Note: the PDK is modified. The flow below ran on ASAP7 with modified .lib files, in which the cells' delays, pin capacitances and power were randomly rescaled. The results are therefore not those of the original ASAP7. The other PDK files (.lef, .gds, wire RC) are unchanged.

File: src/rtl/majority_window_sched_if.sv
// Request/grant and tagged-result bundle for majority_window_sched.
// out_rise is present only when MAJ_EDGE_DET_EN is defined.
interface majority_window_sched_if #(
  parameter int NUM_CH = 4,
  parameter int CH_W   = $clog2(NUM_CH)
);
  logic [NUM_CH-1:0] req;
  logic [NUM_CH-1:0] bit_in;
  logic [NUM_CH-1:0] clr_ch;
  logic [NUM_CH-1:0] grant;
  logic              out_valid;
  logic [CH_W-1:0]   out_ch;
  logic              out_bit;
  logic [2:0]        out_hist;
`ifdef MAJ_EDGE_DET_EN
  logic              out_rise;
`endif

  modport master (
    output req,
    output bit_in,
    output clr_ch,
    input  grant,
    input  out_valid,
    input  out_ch,
    input  out_bit,
`ifdef MAJ_EDGE_DET_EN
    input  out_rise,
`endif
    input  out_hist
  );

  modport slave (
    input  req,
    input  bit_in,
    input  clr_ch,
    output grant,
    output out_valid,
    output out_ch,
    output out_bit,
`ifdef MAJ_EDGE_DET_EN
    output out_rise,
`endif
    output out_hist
  );
endinterface

File: src/rtl/majority_window_sched.sv
// Round-robin sharing of one 3-bit majority detector across NUM_CH serial lanes.
// Optional rising-edge output out_rise when MAJ_EDGE_DET_EN is defined.
module majority_window_sched #(
  parameter  int NUM_CH = 4,
  localparam int CH_W   = $clog2(NUM_CH)
) (
  input  logic clk,
  input  logic rst,
  majority_window_sched_if.slave bus
);

  logic [CH_W-1:0]   r_last;
  logic [2:0]        r_hist [NUM_CH];
  logic              r_valid;
  logic [CH_W-1:0]   r_ch;
  logic              r_bit;
  logic [2:0]        r_hist_o;

  logic [NUM_CH-1:0] w_grant;
  logic              w_found;
  logic [CH_W-1:0]   w_gidx;
  logic [CH_W-1:0]   w_j;
  logic [1:0]        w_keep;
  logic [2:0]        w_new_hist;
  logic              w_new_maj;

  // First requester strictly after the last serviced channel, wrapping.
  always_comb begin
    w_found = 1'b0;
    w_gidx  = '0;
    w_grant = '0;
    w_j     = '0;
    for (int k = 1; k <= NUM_CH; k++) begin
      w_j = CH_W'((int'(r_last) + k) % NUM_CH);
      if (!w_found && bus.req[w_j]) begin
        w_found = 1'b1;
        w_gidx  = w_j;
      end
    end
    if (rst) begin
      w_found = 1'b0;
    end
    if (w_found) begin
      w_grant[w_gidx] = 1'b1;
    end
  end

  // A same-cycle clear wipes the old bits before the new one shifts in.
  always_comb begin
    w_keep     = bus.clr_ch[w_gidx] ? 2'b00 : r_hist[w_gidx][1:0];
    w_new_hist = {w_keep, bus.bit_in[w_gidx]};
    w_new_maj  = (w_new_hist[0] & w_new_hist[1]) |
                 (w_new_hist[1] & w_new_hist[2]) |
                 (w_new_hist[2] & w_new_hist[0]);
  end

  always_ff @(posedge clk or posedge rst) begin
    if (rst) begin
      for (int i = 0; i < NUM_CH; i++) begin
        r_hist[i] <= 3'b000;
      end
    end else begin
      for (int i = 0; i < NUM_CH; i++) begin
        if (w_found && (w_gidx == CH_W'(i))) begin
          r_hist[i] <= w_new_hist;
        end else if (bus.clr_ch[i]) begin
          r_hist[i] <= 3'b000;
        end
      end
    end
  end

  always_ff @(posedge clk or posedge rst) begin
    if (rst) begin
      r_last   <= CH_W'(NUM_CH - 1);
      r_valid  <= 1'b0;
      r_ch     <= '0;
      r_bit    <= 1'b0;
      r_hist_o <= 3'b000;
    end else if (w_found) begin
      r_last   <= w_gidx;
      r_valid  <= 1'b1;
      r_ch     <= w_gidx;
      r_bit    <= w_new_maj;
      r_hist_o <= w_new_hist;
    end else begin
      r_valid  <= 1'b0;
    end
  end

`ifdef MAJ_EDGE_DET_EN
  logic [NUM_CH-1:0] r_prev_maj;
  logic              r_rise;
  logic              w_prev_eff;

  assign w_prev_eff = r_prev_maj[w_gidx] & ~bus.clr_ch[w_gidx];

  always_ff @(posedge clk or posedge rst) begin
    if (rst) begin
      r_prev_maj <= '0;
      r_rise     <= 1'b0;
    end else begin
      for (int i = 0; i < NUM_CH; i++) begin
        if (w_found && (w_gidx == CH_W'(i))) begin
          r_prev_maj[i] <= w_new_maj;
        end else if (bus.clr_ch[i]) begin
          r_prev_maj[i] <= 1'b0;
        end
      end
      r_rise <= w_found & w_new_maj & ~w_prev_eff;
    end
  end

  assign bus.out_rise = r_rise;
`endif

  assign bus.grant     = w_grant;
  assign bus.out_valid = r_valid;
  assign bus.out_ch    = r_ch;
  assign bus.out_bit   = r_bit;
  assign bus.out_hist  = r_hist_o;

endmodule

File: src/flat_wrapper.sv
// flat-port wrapper written by rule: the top's interface ports become plain ports
module majority_window_sched_flat 
#(
  parameter  int NUM_CH = 4,
  localparam int CH_W   = $clog2(NUM_CH)
)
  (clk, rst, bus_req, bus_bit_in, bus_clr_ch, bus_grant, bus_out_valid, bus_out_ch, bus_out_bit, bus_out_hist);
  majority_window_sched_if #(.NUM_CH(NUM_CH)) bus_i ();
  input  logic clk;
  input  logic rst;
  input wire logic [$bits(bus_i.req)-1:0] bus_req;
  input wire logic [$bits(bus_i.bit_in)-1:0] bus_bit_in;
  input wire logic [$bits(bus_i.clr_ch)-1:0] bus_clr_ch;
  output wire logic [$bits(bus_i.grant)-1:0] bus_grant;
  output wire logic [$bits(bus_i.out_valid)-1:0] bus_out_valid;
  output wire logic [$bits(bus_i.out_ch)-1:0] bus_out_ch;
  output wire logic [$bits(bus_i.out_bit)-1:0] bus_out_bit;
  output wire logic [$bits(bus_i.out_hist)-1:0] bus_out_hist;
  assign bus_i.req = bus_req;
  assign bus_i.bit_in = bus_bit_in;
  assign bus_i.clr_ch = bus_clr_ch;
  assign bus_grant = bus_i.grant;
  assign bus_out_valid = bus_i.out_valid;
  assign bus_out_ch = bus_i.out_ch;
  assign bus_out_bit = bus_i.out_bit;
  assign bus_out_hist = bus_i.out_hist;
  majority_window_sched #(.NUM_CH(NUM_CH)) u_core (.clk(clk), .rst(rst), .bus(bus_i));
endmodule
File: config.mk
export PLATFORM = asap7
export DESIGN_NAME = majority_window_sched_flat
export DESIGN_NICKNAME = d
export VERILOG_FILES = /design/src/rtl/majority_window_sched_if.sv /design/src/rtl/majority_window_sched.sv /design/src/flat_wrapper.sv
export SDC_FILE = /design/constraint.sdc
export NUM_CORES = 1
export LEC_CHECK = 0
export ABC_CLOCK_PERIOD_IN_PS = 300
export BUFFER_PORTS_ARGS = -buffer_cell BUFx2_ASAP7_75t_R
export CORE_UTILIZATION = 55
export CORNER = TC
export DETAILED_ROUTE_END_ITERATION = 10
export PLACE_DENSITY_LB_ADDON = 0.2
export SLEW_MARGIN = 20
export SYNTH_ARGS = -nofsm -noshare
export SYNTH_HDL_FRONTEND = slang
export SYNTH_SLANG_ARGS = --single-unit
export TC_NLDM_LIB_FILES = /design/modified/asap7sc7p5t_AO_RVT_TT_nldm_211120.lib /design/modified/asap7sc7p5t_INVBUF_RVT_TT_nldm_220122.lib /design/modified/asap7sc7p5t_OA_RVT_TT_nldm_211120.lib /design/modified/asap7sc7p5t_SIMPLE_RVT_TT_nldm_211120.lib /design/modified/asap7sc7p5t_SEQ_RVT_TT_nldm_220123.lib
File: constraint.sdc
# times in ps, capacitances in fF
create_clock -name clk -period 300 [get_ports clk]
set_clock_uncertainty 10 [all_clocks]
set_input_delay 60 -clock clk [delete_from_list [all_inputs] [get_ports clk]]
set_output_delay 60 -clock clk [all_outputs]
set_load 0.5 [all_outputs]
File: asap7_excerpts/config.mk
# From asap7/config.mk (excerpt)
# The design's config.mk overrides what is set with ?=.
export DONT_USE_CELLS          = *x1p*_ASAP7* *xp*_ASAP7*
export DONT_USE_CELLS          += SDF* ICG*
export MIN_ROUTING_LAYER       ?= M2
export MIN_CLK_ROUTING_LAYER   ?= M4
export MAX_ROUTING_LAYER       ?= M7
File: asap7_excerpts/tech.lef
# From asap7/lef/asap7_tech_1x_201209.lef (excerpt)
LAYER M1
  TYPE ROUTING ;
  DIRECTION VERTICAL ;
  PITCH 0.036 ;
  WIDTH 0.018 ;
END M1
LAYER M2
  TYPE ROUTING ;
  DIRECTION HORIZONTAL ;
  WIDTH 0.018 ;
  PITCH 0.045 0.036 ;
END M2
LAYER M3
  TYPE ROUTING ;
  DIRECTION VERTICAL ;
  PITCH 0.036 ;
  WIDTH 0.018 ;
END M3
LAYER M4
  TYPE ROUTING ;
  DIRECTION HORIZONTAL ;
  PITCH 0.048 ;
  WIDTH 0.024 ;
END M4
LAYER M5
  TYPE ROUTING ;
  DIRECTION VERTICAL ;
  PITCH 0.048 ;
  WIDTH 0.024 ;
END M5
LAYER M6
  TYPE ROUTING ;
  DIRECTION HORIZONTAL ;
  PITCH 0.064 ;
  WIDTH 0.032 ;
END M6
LAYER M7
  TYPE ROUTING ;
  DIRECTION VERTICAL ;
  PITCH 0.064 ;
  WIDTH 0.032 ;
  TYPE ROUTING ;
  DIRECTION VERTICAL ;
END M7
# From asap7/lef/asap7sc7p5t_28_R_1x_220121a.lef (excerpt)
SITE asap7sc7p5t
  CLASS CORE ;
  SIZE 0.054 BY 0.270 ;
END asap7sc7p5t
File: asap7_excerpts/setRC.tcl
# From asap7/setRC.tcl (excerpt)
# Resistance in kohm and capacitance in fF, per um of wire. Final timing uses extracted values instead.
set_layer_rc -layer M2 -resistance 4.62311E-02 -capacitance 1.84542E-01
set_layer_rc -layer M3 -resistance 3.63251E-02 -capacitance 1.53955E-01
set_layer_rc -layer M4 -resistance 2.03083E-02 -capacitance 1.89434E-01
set_layer_rc -layer M5 -resistance 1.93005E-02 -capacitance 1.71593E-01
set_layer_rc -layer M6 -resistance 1.18619E-02 -capacitance 1.76146E-01
set_layer_rc -layer M7 -resistance 1.25311E-02 -capacitance 1.47030E-01
set_wire_rc -signal -resistance 3.23151E-02 -capacitance 1.73323E-01
set_wire_rc -clock -resistance 5.13971E-02 -capacitance 1.44549E-01
File: asap7_excerpts/modified/cells.lib
/* modified .lib (not the original values) */
/* Excerpt of the modified library that the flow read. It holds, for a selection of cell families,
   the type with the most total area after synthesis (run 1). It also covers part of the worst setup
   path after synthesis (run 1). Some of that path's arcs have their delay table, with only the
   index points near the path's slews and loads. Further tables are examples, with their first few
   index points only. Units and nominal conditions, the same in each file, are given once. Other
   cells, attributes and tables are omitted. */
/* /design/modified/asap7sc7p5t_AO_RVT_TT_nldm_211120.lib (modified) */
library (asap7sc7p5t_AO_RVT_TT_nldm_211120) {
  delay_model : table_lookup;
  capacitive_load_unit (1,ff);
  leakage_power_unit : "1pW";
  time_unit : "1ps";
  voltage_unit : "1V";
  nom_voltage : 0.7;
  lu_table_template (delay_template_7x7_x1) {
    variable_1 : input_net_transition;
    variable_2 : total_output_net_capacitance;
  }
  power_lut_template (power_template_7x7_x1) {
    variable_1 : input_transition_time;
    variable_2 : total_output_net_capacitance;
  }
  cell (AO21x1_ASAP7_75t_R) {
    area : 0.08748;
    leakage_power () {
      value : 66.7332;
    }
    pin (Y) {
      direction : output;
      function : "(A1 * A2) + (B)";
      timing () {
        related_pin : "A1";
        timing_sense : positive_unate;
        timing_type : combinational;
        cell_rise (delay_template_7x7_x1) {
          index_1 ("5, 10");
          index_2 ("0.72, 1.44, 2.88");
          values ( \
            "14.1359, 16.9105, 21.9521", \
            "15.0752, 17.8484, 22.8854" \
          );
        }
      }
      internal_power () {
        related_pin : "B";
        when : "(!A1 * !A2)";
        rise_power (power_template_7x7_x1) {
          index_1 ("5, 10");
          index_2 ("0.72, 1.44");
          values ( \
            "0.120276, 0.1251", \
            "0.115325, 0.119877" \
          );
        }
      }
    }
    pin (A1) {
      direction : input;
      capacitance : 0.44482;
    }
    pin (A2) {
      direction : input;
      capacitance : 0.456016;
    }
    pin (B) {
      direction : input;
      capacitance : 0.45659;
    }
  }
}
/* /design/modified/asap7sc7p5t_INVBUF_RVT_TT_nldm_220122.lib (modified) */
library (asap7sc7p5t_INVBUF_RVT_TT_nldm_211120) {
  lu_table_template (delay_template_7x7_x1) {
    variable_1 : input_net_transition;
    variable_2 : total_output_net_capacitance;
  }
  cell (BUFx2_ASAP7_75t_R) {
    area : 0.0729;
    pin (Y) {
      direction : output;
      function : "A";
      timing () {
        related_pin : "A";
        timing_sense : positive_unate;
        timing_type : combinational;
        cell_rise (delay_template_7x7_x1) {
          index_1 ("10, 20");
          index_2 ("1.44, 2.88, 5.76");
          values ( \
            "12.1204, 14.2229, 18.1638", \
            "14.2129, 16.3296, 20.1825" \
          );
        }
      }
    }
    pin (A) {
      direction : input;
      capacitance : 0.36331;
    }
  }
  cell (BUFx6f_ASAP7_75t_R) {
    area : 0.1458;
    leakage_power () {
      value : 372.438;
    }
    pin (Y) {
      direction : output;
      function : "A";
    }
    pin (A) {
      direction : input;
      capacitance : 0.817952;
    }
  }
  cell (INVx1_ASAP7_75t_R) {
    area : 0.04374;
    leakage_power () {
      value : 29.6721;
    }
    pin (Y) {
      direction : output;
      function : "!A";
      timing () {
        related_pin : "A";
        timing_sense : negative_unate;
        timing_type : combinational;
        cell_rise (delay_template_7x7_x1) {
          index_1 ("5, 10, 20");
          index_2 ("5.76, 11.52, 23.04, 46.08");
          values ( \
            "18.6132, 34.2869, 65.6088, 128.23", \
            "19.8292, 35.4946, 66.7741, 129.393", \
            "22.3957, 37.9788, 69.3491, 131.894" \
          );
        }
      }
    }
    pin (A) {
      direction : input;
      capacitance : 0.564134;
    }
  }
  cell (INVx2_ASAP7_75t_R) {
    area : 0.05832;
    pin (Y) {
      direction : output;
      function : "!A";
      timing () {
        related_pin : "A";
        timing_sense : negative_unate;
        timing_type : combinational;
        cell_rise (delay_template_7x7_x1) {
          index_1 ("10, 20, 40, 80");
          index_2 ("5.76, 11.52, 23.04");
          values ( \
            "11.6892, 19.5765, 35.2513", \
            "14.3385, 22.1579, 37.7937", \
            "19.1897, 27.3241, 42.9037", \
            "26.2892, 37.1696, 53.4599" \
          );
        }
      }
    }
    pin (A) {
      direction : input;
      capacitance : 1.08546;
    }
  }
}
/* /design/modified/asap7sc7p5t_OA_RVT_TT_nldm_211120.lib (modified) */
library (asap7sc7p5t_OA_RVT_TT_nldm_211120) {
  lu_table_template (delay_template_7x7_x1) {
    variable_1 : input_net_transition;
    variable_2 : total_output_net_capacitance;
  }
  power_lut_template (power_template_7x7_x1) {
    variable_1 : input_transition_time;
    variable_2 : total_output_net_capacitance;
  }
  cell (OAI21x1_ASAP7_75t_R) {
    area : 0.11664;
    leakage_power () {
      value : 77.0468;
    }
    pin (Y) {
      direction : output;
      function : "(!A1 * !A2) + (!B)";
      timing () {
        related_pin : "A1";
        timing_sense : negative_unate;
        timing_type : combinational;
        cell_rise (delay_template_7x7_x1) {
          index_1 ("5, 10");
          index_2 ("0.72, 1.44");
          values ( \
            "7.43875, 9.49061", \
            "8.53099, 10.6034" \
          );
        }
      }
      internal_power () {
        related_pin : "B";
        when : "(!A1 * A2)";
        rise_power (power_template_7x7_x1) {
          index_1 ("5, 10");
          index_2 ("0.72, 1.44");
          values ( \
            "0.438621, 0.443332", \
            "0.425844, 0.434377" \
          );
        }
      }
    }
    pin (A1) {
      direction : input;
      capacitance : 0.978912;
    }
    pin (A2) {
      direction : input;
      capacitance : 0.838197;
    }
    pin (B) {
      direction : input;
      capacitance : 1.10061;
    }
  }
}
/* /design/modified/asap7sc7p5t_SIMPLE_RVT_TT_nldm_211120.lib (modified) */
library (asap7sc7p5t_SIMPLE_RVT_TT_nldm_211120) {
  lu_table_template (delay_template_7x7_x1) {
    variable_1 : input_net_transition;
    variable_2 : total_output_net_capacitance;
  }
  cell (AND2x2_ASAP7_75t_R) {
    area : 0.08748;
    leakage_power () {
      value : 100.357;
    }
    pin (Y) {
      direction : output;
      function : "(A * B)";
    }
    pin (A) {
      direction : input;
      capacitance : 0.449493;
    }
    pin (B) {
      direction : input;
      capacitance : 0.489479;
    }
  }
  cell (AND4x1_ASAP7_75t_R) {
    area : 0.10206;
    pin (Y) {
      direction : output;
      function : "(A * B * C * D)";
      timing () {
        related_pin : "D";
        timing_sense : positive_unate;
        timing_type : combinational;
        cell_rise (delay_template_7x7_x1) {
          index_1 ("20, 40, 80");
          index_2 ("0.72, 1.44");
          values ( \
            "31.7348, 35.8465", \
            "34.3096, 38.4757", \
            "38.1798, 42.4254" \
          );
        }
      }
    }
    pin (A) {
      direction : input;
      capacitance : 0.552997;
    }
    pin (B) {
      direction : input;
      capacitance : 0.513845;
    }
    pin (C) {
      direction : input;
      capacitance : 0.510853;
    }
    pin (D) {
      direction : input;
      capacitance : 0.528034;
    }
  }
  cell (MAJx2_ASAP7_75t_R) {
    area : 0.13122;
    leakage_power () {
      value : 175.01;
    }
    pin (Y) {
      direction : output;
      function : "(A * B) + (A * C) + (B * C)";
      timing () {
        related_pin : "A";
        timing_sense : positive_unate;
        timing_type : combinational;
        cell_rise (delay_template_7x7_x1) {
          index_1 ("5, 10");
          index_2 ("1.44, 2.88, 5.76");
          values ( \
            "24.8594, 29.2706, 36.7606", \
            "26.5516, 30.9541, 38.4436" \
          );
        }
      }
    }
    pin (A) {
      direction : input;
      capacitance : 0.501999;
    }
    pin (B) {
      direction : input;
      capacitance : 0.947276;
    }
    pin (C) {
      direction : input;
      capacitance : 0.805568;
    }
  }
  cell (NAND2x1_ASAP7_75t_R) {
    area : 0.08748;
    leakage_power () {
      value : 52.0042;
    }
    pin (Y) {
      direction : output;
      function : "(!A) + (!B)";
      timing () {
        related_pin : "A";
        timing_sense : negative_unate;
        timing_type : combinational;
        cell_fall (delay_template_7x7_x1) {
          index_1 ("80, 160, 320");
          index_2 ("1.44, 2.88, 5.76");
          values ( \
            "16.8206, 22.2755, 31.307", \
            "20.5717, 28.2245, 40.1339", \
            "23.444, 34.4672, 51.1066" \
          );
        }
      }
    }
    pin (A) {
      direction : input;
      capacitance : 1.00008;
    }
    pin (B) {
      direction : input;
      capacitance : 1.00023;
    }
  }
  cell (NOR3x1_ASAP7_75t_R) {
    area : 0.16038;
    leakage_power () {
      value : 64.6433;
    }
    pin (Y) {
      direction : output;
      function : "(!A * !B * !C)";
      timing () {
        related_pin : "A";
        timing_sense : negative_unate;
        timing_type : combinational;
        cell_rise (delay_template_7x7_x1) {
          index_1 ("5, 10");
          index_2 ("0.72, 1.44, 2.88");
          values ( \
            "9.34662, 12.3941, 18.3138", \
            "10.7203, 13.8523, 19.728" \
          );
        }
      }
    }
    pin (A) {
      direction : input;
      capacitance : 1.34216;
    }
    pin (B) {
      direction : input;
      capacitance : 1.30377;
    }
    pin (C) {
      direction : input;
      capacitance : 1.2599;
    }
  }
  cell (OR2x2_ASAP7_75t_R) {
    area : 0.08748;
    leakage_power () {
      value : 141.175;
    }
    pin (Y) {
      direction : output;
      function : "(A) + (B)";
      timing () {
        related_pin : "A";
        timing_sense : positive_unate;
        timing_type : combinational;
        cell_rise (delay_template_7x7_x1) {
          index_1 ("5, 10");
          index_2 ("1.44, 2.88");
          values ( \
            "13.4569, 15.9106", \
            "14.74, 17.2053" \
          );
        }
      }
    }
    pin (A) {
      direction : input;
      capacitance : 0.450978;
    }
    pin (B) {
      direction : input;
      capacitance : 0.46348;
    }
  }
  cell (TIEHIx1_ASAP7_75t_R) {
    area : 0.04374;
    leakage_power () {
      value : 0.89437;
    }
    pin (H) {
      direction : output;
      function : "1";
    }
  }
}
/* /design/modified/asap7sc7p5t_SEQ_RVT_TT_nldm_220123.lib (modified) */
library (asap7sc7p5t_SEQ_RVT_TT_nldm_220123) {
  lu_table_template (delay_template_7x7) {
    variable_1 : input_net_transition;
    variable_2 : total_output_net_capacitance;
  }
  power_lut_template (passive_power_template_7x1) {
    variable_1 : input_transition_time;
  }
  cell (DFFASRHQNx1_ASAP7_75t_R) {
    area : 0.37908;
    leakage_power () {
      value : 187.561;
    }
    pin (QN) {
      direction : output;
      function : "IQN";
      timing () {
        related_pin : "CLK";
        timing_sense : non_unate;
        timing_type : rising_edge;
        cell_rise (delay_template_7x7) {
          index_1 ("5, 10");
          index_2 ("0.72, 1.44");
          values ( \
            "50.2603, 55.3431", \
            "51.9505, 57.0317" \
          );
        }
      }
    }
    pin (CLK) {
      direction : input;
      capacitance : 0.444383;
      internal_power () {
        when : "(!D * !RESETN * !SETN * !QN)";
        rise_power (passive_power_template_7x1) {
          index_1 ("5, 10, 20");
          values ( \
            "0.240313, 0.237697, 0.233305" \
          );
        }
      }
    }
    pin (D) {
      direction : input;
      capacitance : 0.539212;
    }
    pin (RESETN) {
      direction : input;
      capacitance : 0.710198;
    }
    pin (SETN) {
      direction : input;
      capacitance : 1.03627;
    }
    ff (IQN,IQNN) {
      clear : "!SETN";
      clocked_on : "CLK";
      next_state : "!D";
      preset : "!RESETN";
    }
  }
}
# results with the modified .lib
== After elaboration in Yosys (flattened, before gate mapping) ==
Index checks and enable logic that the tools add are counted.
Operators by class
  $add $sub $neg: 4
  $lt $le $gt $ge: 7
  equality and inequality tests: 3
  mux-type cells: 37
  bitwise logic cells: 6
  reduce and logical (&&, ||, !) cells: 16
Operator list (number)
  2-to-1 mux 3 bit: 8
  less-than comparator 2 x 3 -> 1 bit, second input constant: 5
  2-to-1 mux 2 bit: 7
  2-to-1 mux 1 bit: 13
  binary-select mux 1 bit (select 2 bit): 6
  logical AND 1 bit: 8
  nonzero test 2 bit: 4
  binary-select mux 3 bit (select 2 bit): 1
  adder 2 x 1 -> 2 bit, second input constant: 2
  adder 2 bit, second input constant: 2
  equality test 2 bit, second input constant: 2
  2-to-1 mux 4 bit: 1
  AND 1 bit: 3
  >= comparator 3 bit, second input constant: 1
  logical NOT 1 bit: 3
  inverter 2 -> 3 bit: 1
  demux 1 bit (select 2 bit): 1
  equality test 2 x 1 -> 1 bit, second input constant: 1
  >= comparator 2 x 1 -> 1 bit, second input constant: 1
  logical NOT 2 bit: 1
  bitwise OR 1 bit: 2
Word-level totals
  register bits after elaboration: 21
  input bits: 14
  output and inout port bits: 11
  logic and storage cells: 82

== Logic depth before layout (Yosys ltp) ==
Gate-level depths: netlist (run 1).
  word-level depth: 21
  gate-level depth with buffers: 9
  gate-level depth less buffers: 7

== Least setup slack after synthesis (run 1) ==
OpenSTA, ideal clock, no wires.
  path type: in2out
  start: in rst
  end: out bus_grant[0]
  data arrival time: 195.9 ps
  data required time: 230.0 ps
  setup slack: 34.1 ps
  stages: 5
  path buffers: 1
  path through: INVx1 > NAND2x1 > INVx2 > AND4x1 > BUFx2
Between the ends
  word-level cells in the longest chain between the ends: 2
RTL lines
  start, declared: line flat_wrapper.sv:10  | input logic rst;
  2-to-1 mux 1 bit: line majority_window_sched.sv:40  | if (rst) begin
  named net u_core.w_found: line majority_window_sched.sv:20  | logic w_found;
  2-to-1 mux 4 bit: line majority_window_sched.sv:43  | if (w_found) begin
  end, declared: line flat_wrapper.sv:14  | output wire logic [$bits(bus_i.grant)-1:0] bus_grant;
The timed path passes the listed nets, and every way through them passes these cells.

== Worst setup path in the final report (run 1) ==
  start: reg u_core.r_last[1]
  end: out bus_grant[2]
Between the ends
  word-level cells in the longest chain between the ends: 18
  elaborated cells on any way between the ends: 33
  classes of those cells: add/sub (4); order compare (2); mux (20); reduce/logical (7)
RTL lines
  start, declared: line majority_window_sched.sv:12  | logic [CH_W-1:0] r_last;
  start signal, assigned: line majority_window_sched.sv:75  | r_last <= CH_W'(NUM_CH - 1);
  start signal, assigned: line majority_window_sched.sv:81  | r_last <= w_gidx;
  adder 2 x 1 -> 2 bit: line majority_window_sched.sv:34  | w_j = CH_W'((int'(r_last) + k) % NUM_CH);
  binary-select mux 1 bit (select 2 bit): line majority_window_sched.sv:35  | if (!w_found && bus.req[w_j]) begin
  2-to-1 mux 1 bit (not written as such): line majority_window_sched.sv:35
  2-to-1 mux 1 bit: line majority_window_sched.sv:35
  logical NOT 1 bit: line majority_window_sched.sv:35
  logical AND 1 bit: line majority_window_sched.sv:35
  2-to-1 mux 1 bit: line majority_window_sched.sv:35
  logical NOT 1 bit: line majority_window_sched.sv:35
  [2 not listed]
  logical NOT 1 bit: line majority_window_sched.sv:35
  logical AND 1 bit: line majority_window_sched.sv:35
  2-to-1 mux 2 bit: line majority_window_sched.sv:35
  less-than comparator 2 x 3 -> 1 bit (not written as such) or >= comparator 2 x 1 -> 1 bit (tied branches): line majority_window_sched.sv:44  | w_grant[w_gidx] = 1'b1;
  logical AND 1 bit (not written as such): line majority_window_sched.sv:44
  2-to-1 mux 1 bit (not written as such): line majority_window_sched.sv:44
  demux 1 bit (select 2 bit): line majority_window_sched.sv:44
  2-to-1 mux 4 bit (*): line majority_window_sched.sv:43
Every way passes the cells marked *; elsewhere a longest branch is shown, timed or not. The select of a mux whose other input is x is not followed.

== The excerpt's cells in the synthesized netlist (run 1) ==
Instances and area
  DFFASRHQNx1: number 17, total area 6.444 µm²
  AO21x1: number 12, total area 1.050 µm²
  OAI21x1: number 9, total area 1.050 µm²
  NOR3x1: number 6, total area 0.962 µm²
  INVx1: number 10, total area 0.437 µm²
  BUFx6f: number 2, total area 0.292 µm²
  AND2x2: number 3, total area 0.262 µm²
  NAND2x1: number 3, total area 0.262 µm²
  OR2x2: number 3, total area 0.262 µm²
  BUFx2: number 3, total area 0.219 µm²
  MAJx2: number 1, total area 0.131 µm²
  INVx2: number 2, total area 0.117 µm²
  AND4x1: number 1, total area 0.102 µm²
  TIEHIx1: number 1, total area 0.044 µm²
  other types (14): number 37, total area 4.389 µm²
  all cells: number 110, total area 16.023 µm²

== Slew, load and delay along the worst setup path after synthesis (run 1) ==
OpenSTA, ideal clock, no wires.
Launch
  path type: in2out
  arrival at the input port: 60.0 ps
Arc by arc
  INVx1: pins A->Y, edges fall->rise, slew at the input 0.0 ps, fanout 18, load 13.72 fF, cell delay 39.1 ps
  NAND2x1: pins A->Y, edges rise->fall, slew at the input 83.9 ps, fanout 8, load 5.45 fF, cell delay 30.8 ps
  INVx2: pins A->Y, edges fall->rise, slew at the input 38.1 ps, fanout 10, load 6.57 fF, cell delay 19.9 ps
  AND4x1: pins D->Y, edges rise->rise, slew at the input 24.8 ps, fanout 1, load 0.36 fF, cell delay 30.3 ps
  BUFx2: pins A->Y, edges rise->rise, slew at the input 11.9 ps, fanout 5, load 3.82 fF, cell delay 15.9 ps
At the end point
  data arrival time: 195.9 ps
  data required time: 230.0 ps
  setup slack: 34.1 ps

# results with the modified .lib
==> impl_metrics.py, run 1 <==
metrics = {
    "run_status": {
        "status": "completed",
    },
    "cells_and_area": {
        "seq_area_sq_um": 6.44,
        "drive_above_1_share_pct": 43.7,
        "fillCellCount": 135,
        "multiInputGateArea_sq_um": 8.31,
        "area_growth_pct": 29.8,
        "antenna_cells": 0,
        "fin_nets": 173,
    },
    "setup_path": {
        "start_kind": "flip-flop",
        "path_buf_inv": 4,
        "arrival_ps": 224,
        "cp.required_ps": 230,
        "cp_max_fo": 6,
        "critPathMaxStageDelay_ps": 57,
        "cp-end-kind": "output port",
        "critical_path.top_delay_family": "flip-flops",
        "crit_chain": "BUFx6f, AND2x2, AO21x1, AOI21x1, NAND2x1, BUFx6f, OR2x2, INVx1, BUFx2",
        "crit_top_cell": "BUFx6f",
        "cpMaxStageDelayCell": "DFFASRHQNx1",
        "critPathKind": "reg2out",
    },
    "cts": {
        "h-tree-depth": 1,
        "clk_path_buf_depth": 2,
        "ctsHoldBuffers": 0,
        "cts_tree": "done",
        "numCtsBuffers": 3,
        "clk_latency_ps": 27,
        "clock-root-buffer": "BUFx2",
        "clk_pin_slew_worst_paths_ps": 19,
        "cts_sinks": 17,
    },
    "timing": {
        "post-route-min-period_ps": 294,
        "finalSetupViolCount": 0,
        "setup_tns_ps": 0,
        "clock.fmax_ghz": 3.40,
        "fin_crit_sh_pct": 98.2,
        "slew_viol_final": 0,
        "tightest_slew_ps": 52.3,
        "slew_headroom_pct": 83.6,
        "hold_viol_final": 0,
        "hold_ws_ps": 25.0,
    },
    "routing": {
        "vias_per_cell": 6.14,
        "firstDrtPassIters": 2,
        "routed_wirelength_um": 303,
        "dr_wl_m3_um": 154,
        "drt_iter0_drc": 20,
        "wl_m4_um": 26,
        "vias": 1204,
        "ant_nets": 0,
        "drc": 0,
        "wl_per_cell_um": 1.55,
        "wl_m2_um": 103,
    },
    "power": {
        "comb_power_share_pct": 53.2,
        "p_leak_nw": 10.7,
        "p_int_uw": 135,
        "powerDensity_nw_per_um2": 10100,
        "vdd_ir_drop_max_uv": 6030,
        "p_sw_share_pct": 35.3,
        "seqPwrFrac_pct": 32.1,
        "power_switching_uw": 73.9,
        "clkPwrFrac_pct": 14.8,
        "p_total_uw": 209,
    },
    "placed_design": {
        "gp_congestion": 0.499,
        "hpwl_um": 236,
        "port_buffers": 24,
    },
    "grt": {
        "grt_use_total_pct": 7.44,
        "grt_pass1_vias": 1198,
        "grt_pass1_wl_um": 498,
        "grt_max_degree": 18,
        "grt_remaining_overflow": 0,
    },
    "floorplan": {
        "rows": 19,
        "die_h_um": 7.40,
        "num_io_pins": 25,
        "dieWidth_um": 7.40,
        "start_util_pct": 58.4,
        "core_sq_um": 27.4,
        "die-area_sq_um": 54.7,
    },
    "synthesis": {
        "synth.cell_area_sq_um": 16.0,
        "syn_inst": 110,
        "synth.distinct_cells": 28,
        "yosys_warnings": 1,
        "ys_ff_latch": 17,
        "ys_seq_area_share_pct": 40.2,
        "synth_area_per_cell_sq_um": 0.146,
    },
    "min_path": {
        "hold_class": "in2async",
    },
    "run": {
        "cap_violations": 0,
    },
}
layer usage:
layer	vias to the layer above	part of all wire (%)	track usage [%]
M7	-	0	0
M6	0	0	0
M5	0	5.9	3.51
M4	17	8.6	2.47
M3	61	51	15.3
M2	658	34	15.2
M1	468	-	-
through the flow:
step                setup WS (ps)  utilization (%)  cell area (sq um)  instances
floorplan                    34.1                -               16.7        126
global placement             27.0             72.6               19.9        188
detailed placement           25.9             72.6               19.9        188
CTS                          2.05             73.6               20.2        192
global route                -1.24             75.8               20.8        196
finish                       5.52             75.8               20.8        196
layout make-up:
cell class | count | area share [%]
Clock buffer | 3 | 1.05
Clock inverter | 1 | 0.281
Inverter | 12 | 2.66
Multi-Input combinational cell | 73 | 40.0
Sequential cell | 17 | 31.0
Tap cell | 38 | 5.33
Tie cell | 17 | 3.58
Timing Repair Buffer | 35 | 16.1
registers in the layout, indices dropped and copies added, names as in the netlist:
| register | count |
|---|---|
| u_core.bus.out_valid | 1 |
| u_core.r_hist | 8 |
| u_core.bus.out_ch | 2 |
| u_core.bus.out_bit | 1 |
| u_core.r_last | 2 |
| u_core.bus.out_hist | 3 |
path summary, 6_finish.rpt:
path	slack [ps]	from	cells after the start	endpoint
worst max-delay path	6	u_core.r_last[1]	9	bus_grant[2]
worst min-delay path	25	rst	3	u_core.bus.out_ch[0]
worst max register to register	45	u_core.r_last[0]	9	u_core.r_hist[4]
worst min register to register	41	u_core.bus.out_hist[2]	1	u_core.bus.out_hist[2]
max in group asynchronous	230	rst	3	u_core.r_last[1]
min in group clk	35	bus_clr_ch[2]	3	u_core.r_hist[4]
synth_stat cells, drive strengths merged:
| cell | number | area share [%] |
|---|---|---|
| AND2 | 4 | 2.5 |
| AND3 | 4 | 2.9 |
| AND4 | 1 | 0.64 |
| AO21 | 14 | 7.8 |
| AO221 | 4 | 3.6 |
| AOI21 | 4 | 2.9 |
| BUF | 7 | 4.3 |
| DFFASRHQN | 17 | 40 |
| INV | 12 | 3.5 |
| MAJ | 1 | 0.82 |
| NAND2 | 3 | 1.6 |
| NOR2 | 1 | 0.55 |
| NOR3 | 6 | 6.0 |
| OA21 | 6 | 3.8 |
| OA211 | 8 | 5.8 |
| OA31 | 1 | 1.4 |
| OAI21 | 9 | 6.6 |
| OAI22 | 1 | 0.91 |
| OR2 | 4 | 2.7 |
| OR3 | 2 | 1.1 |
| TIEHI | 1 | 0.27 |
worst min-delay path, stage by stage:
cell    delay [ps]
BUFx2           10
INVx1            7
BUFx6f          14
kinds of logic after synthesis:
group | after synthesis | share of synthesized area, %
AND/OR/NAND/NOR | 25 | 18.1
flip-flops | 17 | 40.2
AO/OA/AOI/OAI | 47 | 32.8
other | 1 | 0.273
adder cells (fa/ha/maj) | 1 | 0.819
buffers and inverters | 19 | 7.73
power by group through the flow:
stage / Combinational (mW) / Sequential, mW / Clock (mW)
2_1_floorplan: 0.0821 / 0.0672 / 0
3_3_place_gp: 0.102 / 0.0682 / 0
3_5_place_dp: 0.103 / 0.0685 / 0
4_1_cts: 0.104 / 0.0672 / 0.0319
5_1_grt: 0.116 / 0.0678 / 0.0338
6_report: 0.111 / 0.0671 / 0.0309
what timing repair did:
item                       CTS  global route
setup endpoints to repair    0             3
resized for setup            0             1
setup buffers                0             4
cell usage in the layout, fill, tap and decap left out, drive strengths merged, types with 6 or more instances in the layout:
| cell | count |
|---|---|
| AO21 | 14 |
| BUF | 38 |
| DFFASRHQN | 17 |
| INV | 13 |
| NOR3 | 6 |
| OA21 | 6 |
| OA211 | 8 |
| OAI21 | 9 |
| TIEHI | 17 |
No activity file was read; power rests on OpenSTA's default activity.
==> run 2: changes to the inputs <==
--- a/config.mk
+++ b/config.mk
@@ -5,9 +5,10 @@
 export SDC_FILE = /design/constraint.sdc
 export NUM_CORES = 1
 export LEC_CHECK = 0
+export ABC_AREA = 1
 export ABC_CLOCK_PERIOD_IN_PS = 300
 export BUFFER_PORTS_ARGS = -buffer_cell BUFx2_ASAP7_75t_R
-export CORE_UTILIZATION = 55
+export CORE_UTILIZATION = 57
 export CORNER = TC
 export DETAILED_ROUTE_END_ITERATION = 10
 export PLACE_DENSITY_LB_ADDON = 0.2
# results with the modified .lib
==> impl_metrics.py, run 2 <==
metrics = {
    "setup_path": {
        "critPathKind": "reg2out",
        "cp_max_fo": 5,
        "crit_top_cell": "NAND2x2",
        "rr_startpoint": "u_core.r_last[0]",
        "path_buf_inv": 4,
        "crit_chain": "BUFx6f, OR2x2, INVx1, OAI21x1, NAND2x2, INVx2, OR3x1, NAND2x2, NAND2x2, NOR2x2, BUFx2",
        "critical_path.top_delay_family": "simple AND/OR/NAND/NOR gates",
        "r2r_setup_slack_ps": 12,
        "start_kind": "flip-flop",
        "cp.required_ps": 230,
        "critPathMaxStageDelay_ps": 62,
        "cp-startpoint": "u_core.r_last[0]",
        "arrival_ps": 252,
        "cp-end-kind": "output port",
        "cpMaxStageDelayCell": "DFFASRHQNx1",
    },
    "cts": {
        "cts_sinks": 17,
        "cts_tree": "done",
        "clk_pin_slew_worst_paths_ps": 20,
        "clock-root-buffer": "BUFx2",
        "h-tree-depth": 1,
        "numCtsBuffers": 3,
        "clk_latency_ps": 27,
        "ctsHoldBuffers": 0,
        "clk_path_buf_depth": 2,
    },
    "cells_and_area": {
        "fin_nets": 258,
        "largest_register": "u_core.r_hist",
        "layout_commonest_cell": "BUFx6f",
        "seq_area_sq_um": 6.44,
        "final_cell_mix": "BUFx6f (36), INVx1 (30), OAI21x1 (27)",
        "area_growth_pct": 41.5,
        "multiInputGateArea_sq_um": 12.0,
        "drive_above_1_share_pct": 38.7,
        "fillCellCount": 157,
        "largest_reg_flops": 8,
        "antenna_cells": 0,
    },
    "routing": {
        "firstDrtPassIters": 2,
        "dr_wl_m3_um": 245,
        "drc": 0,
        "routed_wirelength_um": 461,
        "wl_per_cell_um": 1.61,
        "vias": 1690,
        "ant_nets": 0,
        "vias_per_cell": 5.89,
        "drt_iter0_drc": 7,
        "wl_m4_um": 33,
        "wl_m2_um": 165,
    },
    "floorplan": {
        "num_io_pins": 25,
        "rows": 22,
        "die_h_um": 8.06,
        "core_sq_um": 35.6,
        "dieWidth_um": 8.06,
        "start_util_pct": 58.8,
        "die-area_sq_um": 65.0,
    },
    "synthesis": {
        "synth.cell_area_sq_um": 21.0,
        "ys_ff_latch": 17,
        "synth.distinct_cells": 22,
        "yosys_warnings": 1,
        "async_flop_share_pct": 100,
        "synth_top_area_cell": "DFFASRHQNx1",
        "yosysTopAreaCellShare_pct": 30.8,
        "yosysMostFrequentCell": "INVx1",
        "synth_area_leaders": "DFFASRHQNx1 (31%), OAI21x1 (15%), AOI21x1 (8.4%)",
        "ys_seq_area_share_pct": 30.8,
        "syn_inst": 168,
        "synthTopCellsByCount": "INVx1 (30), OAI21x1 (27), DFFASRHQNx1 (17)",
        "synth_top_flop_cell": "DFFASRHQNx1",
        "synth_area_per_cell_sq_um": 0.125,
    },
    "timing": {
        "post-route-min-period_ps": 322,
        "clock.fmax_ghz": 3.11,
        "setup_tns_ps": -76.7,
        "slew_viol_final": 0,
        "slew_headroom_pct": 89.0,
        "fin_crit_sh_pct": 107,
        "postLayoutSetupSlackWorst_ps": -21.8,
        "rsz0062_at_grt": "true",
        "hold_ws_ps": 25.7,
        "hold_viol_final": 0,
        "finalSetupViolCount": 4,
        "tightest_slew_ps": 35.3,
    },
    "run_status": {
        "violations": "negative setup slack",
        "status": "finished, violations left",
    },
    "power": {
        "p_leak_nw": 18.4,
        "vdd_ir_drop_max_uv": 8050,
        "powerDensity_nw_per_um2": 27800,
    },
    "grt": {
        "grt_use_total_pct": 8.32,
        "grt_pass1_vias": 1580,
        "grt_pass1_wl_um": 707,
        "grt_remaining_overflow": 0,
        "grt_max_degree": 18,
    },
    "min_path": {
        "hold_class": "in2async",
    },
    "run": {
        "cap_violations": 0,
    },
    "placed_design": {
        "gp_congestion": 0.533,
        "hpwl_um": 322,
        "port_buffers": 24,
    },
}
## run 2: changes by cell type in the layout (fill, tap and decap cells not counted), moves of 5 or more
cell | before | now
AO21x1 | 12 | 6
AOI21x1 | 4 | 15
BUFx6f | 11 | 36
INVx1 | 10 | 30
NAND2x1 | 3 | 10
NAND2x2 | 0 | 9
NOR2x1 | 1 | 15
NOR2x2 | 0 | 6
NOR3x1 | 6 | 0
OA211x2 | 8 | 0
OAI21x1 | 9 | 27
OR3x1 | 2 | 7
## run 2: path summary, 6_finish.rpt
kind,endpoint,cells after the start
max,bus_grant[3],11
min,u_core.bus.out_hist[0],3
max reg2reg,u_core.r_hist[1],17
min reg2reg,u_core.bus.out_hist[0],1
max in group asynchronous,u_core.r_last[1],3
min in group clk,u_core.r_hist[3],3
## run 2: layer usage
metal	up-vias	part of all wire [%]	track usage (%)
M1	661	-	-
M2	919	36	18.5
M3	90	53	17.2
M4	20	7.2	1.89
M5	0	3.7	2.84
M6	0	0	0
M7	-	0	0
## run 2: worst reg2reg max path: cells and delay by family, from the launching register on
kind                   cells  stage delay (ps)
AOI/OAI and AO/OA          6               77
buffers and inverters      7               80
DFF                        1               62
and+or+nand+nor            4               44
## run 2: cell type report
type | count | area share (%)
multi-input cells | 108 | 40.4
repair buffers | 61 | 24.0
flip-flops and latches | 17 | 21.7
inverters | 36 | 5.95
well taps | 44 | 4.33
tie cells | 17 | 2.51
clock buffers | 4 | 1.13
## run 2: logic make-up (layout without fill, tap and decap cells)
family / after synthesis / count (layout) / synth area share (%)
AOI/OAI and AO/OA: 56 / 56 / 30.9
buffers and inverters: 42 / 101 / 12.5
DFF: 17 / 17 / 30.8
other: 1 / 17 / 0.209
and+or+nand+nor: 52 / 52 / 25.7
## run 2: timing repair
item                                    in CTS  in global routing
resized for setup                            3                  5
gates cloned                                 0                  1
pin swaps                                    9                 14
endpoints found under the setup margin       4                  4
setup buffers                               11                 13
## run 2: through the flow
| step | cells | setup slack [ps] | instance area (sq um) | utilization [%] | power [mW] |
|---|---|---|---|---|---|
| CTS | 273 | -16.8 | 27.5 | 77.3 | 0.698 |
| floorplan | 184 | 12.4 | 21.7 | - | 0.490 |
| detailed placement | 258 | 6.04 | 25.5 | 71.7 | 0.585 |
| global placement | 258 | 8.67 | 25.5 | 71.7 | 0.578 |
| global route | 287 | -31.3 | 29.7 | 83.3 | 0.850 |
| finish | 287 | -21.8 | 29.7 | 83.3 | 0.824 |
## run 2: power by group
| group | switching [mW] | leakage [nW] | internal [mW] |
|---|---|---|---|
| Combinational | 0.338 | 16.3 | 0.364 |
| Sequential | 0.0111 | 1.75 | 0.0752 |
| Clock | 0.0187 | 0.326 | 0.0172 |
| Total | 0.368 | 18.4 | 0.456 |
==> run 3: changes to the inputs <==
--- a/config.mk
+++ b/config.mk
@@ -8,6 +8,7 @@
 export ABC_AREA = 1
 export ABC_CLOCK_PERIOD_IN_PS = 300
 export BUFFER_PORTS_ARGS = -buffer_cell BUFx2_ASAP7_75t_R
+export CORE_MARGIN = 1
 export CORE_UTILIZATION = 57
 export CORNER = TC
 export DETAILED_ROUTE_END_ITERATION = 10
==> constraint.sdc (replaced) <==
# times in ps, capacitances in fF
create_clock -name clk -period 300 [get_ports clk]
set_clock_uncertainty 10 [all_clocks]
set_input_delay 45 -clock clk [delete_from_list [all_inputs] [get_ports clk]]
set_output_delay 45 -clock clk [all_outputs]
set_load 0.5 [all_outputs]
# results with the modified .lib
==> impl_metrics.py, run 3 (same netlist as run 2, synthesis figures left out) <==
metrics = {
    "run_status": {
        "status": "finished, violations left",
        "violations": "negative setup slack",
    },
    "timing": {
        "fin_crit_sh_pct": 103,
        "hold_ws_ps": 11.5,
        "slew_viol_final": 0,
        "clock.fmax_ghz": 3.24,
        "slew_headroom_pct": 87.3,
        "hold_viol_final": 0,
        "postLayoutSetupSlackWorst_ps": -9.09,
        "finalSetupViolCount": 4,
        "rsz0062_at_grt": "true",
        "post-route-min-period_ps": 309,
        "tightest_slew_ps": 40.5,
    },
    "routing": {
        "wl_per_cell_um": 1.65,
        "ant_nets": 0,
        "drc": 0,
        "vias_per_cell": 5.86,
        "routed_wirelength_um": 474,
        "firstDrtPassIters": 2,
        "drt_iter0_drc": 14,
        "vias": 1681,
    },
    "cells_and_area": {
        "final_cell_mix": "BUFx6f (37), OAI21x1 (27), INVx1 (26)",
        "area_growth_pct": 43.6,
        "fillCellCount": 143,
        "largest_register": "u_core.r_hist",
        "layout_commonest_cell": "BUFx6f",
        "fin_nets": 258,
        "drive_above_1_share_pct": 42.4,
        "antenna_cells": 0,
        "largest_reg_flops": 8,
    },
    "setup_path": {
        "critPathKind": "reg2out",
        "r2r_setup_slack_ps": 2,
        "start_kind": "flip-flop",
        "cp-startpoint": "u_core.r_last[0]",
        "cp.required_ps": 245,
        "rr_startpoint": "u_core.r_last[0]",
        "cp-end-kind": "output port",
        "cp_max_fo": 6,
        "arrival_ps": 254,
    },
    "placed_design": {
        "port_buffers": 24,
        "hpwl_um": 317,
        "gp_congestion": 0.524,
    },
    "cts": {
        "cts_tree": "done",
        "ctsHoldBuffers": 0,
        "clk_path_buf_depth": 2,
        "h-tree-depth": 1,
        "cts_sinks": 17,
        "numCtsBuffers": 3,
        "clk_latency_ps": 27,
        "clk_pin_slew_worst_paths_ps": 18,
        "clock-root-buffer": "BUFx2",
    },
    "floorplan": {
        "start_util_pct": 58.8,
        "core_sq_um": 35.6,
        "dieWidth_um": 8.06,
        "rows": 22,
        "die_h_um": 8.06,
        "num_io_pins": 25,
        "die-area_sq_um": 65.0,
    },
    "power": {
        "p_leak_nw": 18.9,
        "seqPwrFrac_pct": 10.2,
        "p_sw_share_pct": 44.7,
        "p_total_uw": 853,
        "power_switching_uw": 381,
        "p_int_uw": 472,
        "comb_power_share_pct": 85.6,
        "vdd_ir_drop_max_uv": 8240,
        "clkPwrFrac_pct": 4.3,
        "powerDensity_nw_per_um2": 28400,
    },
    "grt": {
        "grt_max_degree": 18,
        "grt_pass1_vias": 1581,
        "m4_usage_pct": 1.76,
        "m2_usage_pct": 17.7,
        "grt_pass1_wl_um": 690,
        "grt_use_total_pct": 8.12,
        "grt_most_used_layer": "M2",
        "grt_remaining_overflow": 0,
        "use_m3_pct": 17.1,
    },
    "run": {
        "cap_violations": 0,
    },
    "min_path": {
        "hold_class": "in2async",
    },
}
run 3: changes by cell type in the layout (fill, tap and decap cells not counted), moves of 2 or more:
cell,delta
INVx1,-4
INVx2,+4
NAND2x1,-2
NAND2x2,+2
run 3: layout make-up:
cell class              instances  area, sq um  area share, %
clock buffers                   4        0.335           1.11
inverters                      36         1.79           5.96
multi-input cells             108         12.3           40.9
flip-flops and latches         17         6.44           21.4
well taps                      44         1.28           4.27
tie cells                      17        0.744           2.47
repair buffers                 61         7.19           23.9
run 3: what timing repair did:
item                       CTS  global route
resized for setup            9             9
setup buffers               19            10
cloned                       1             0
setup endpoints to repair    4             5
pin swaps                   16            17
run 3: final timing paths:
path                                          end  cells past startpoint
setup reg to reg               u_core.bus.out_bit                     17
hold reg to reg            u_core.bus.out_hist[0]                      1
max in group asynchronous        u_core.r_last[1]                      3
hold / removal               u_core.bus.out_ch[0]                      3
min in group clk                 u_core.r_hist[4]                      3
setup / recovery                     bus_grant[3]                     12
run 3: critical path, cell delays in order (launching register included):
cell and delay (ps):
DFFASRHQNx1 63, BUFx6f 17, OR2x2 17, INVx2 6, OAI21x1 11, NAND2x2 18, NOR2x1 15, AOI211x1 19
BUFx6f 15, INVx6 5, NAND2x2 12, NOR2x2 13, BUFx3 14
run 3: power by group through the flow:
stage	logic, mW	registers [mW]	clock network (mW)
4_1_cts	0.630	0.0863	0.0365
3_5_place_dp	0.478	0.0871	0
6_report	0.730	0.0866	0.0363
5_1_grt	0.757	0.0875	0.0380
2_1_floorplan	0.405	0.0852	0
3_3_place_gp	0.472	0.0864	0
run 3: through the flow:
step                utilization, %  cell area [sq um]  std cells  setup slack [ps]  setup TNS, ps
finish                        84.5               30.1        287             -9.09          -26.9
global route                  84.5               30.1        287             -18.6          -81.4
CTS                           79.2               28.2        277             -2.06          -5.85
detailed placement            70.1               24.9        254              1.62              0
global placement              70.1               24.9        254              7.54              0
floorplan                        -               21.7        184              26.9              0
run 3: routing by layer:
| layer | routed length, um | vias up |
|---|---|---|
| M7 | 0 | - |
| M3 | 250 | 106 |
| M4 | 41 | 21 |
| M1 | - | 660 |
| M6 | 0 | 0 |
| M2 | 161 | 894 |
| M5 | 20 | 0 |
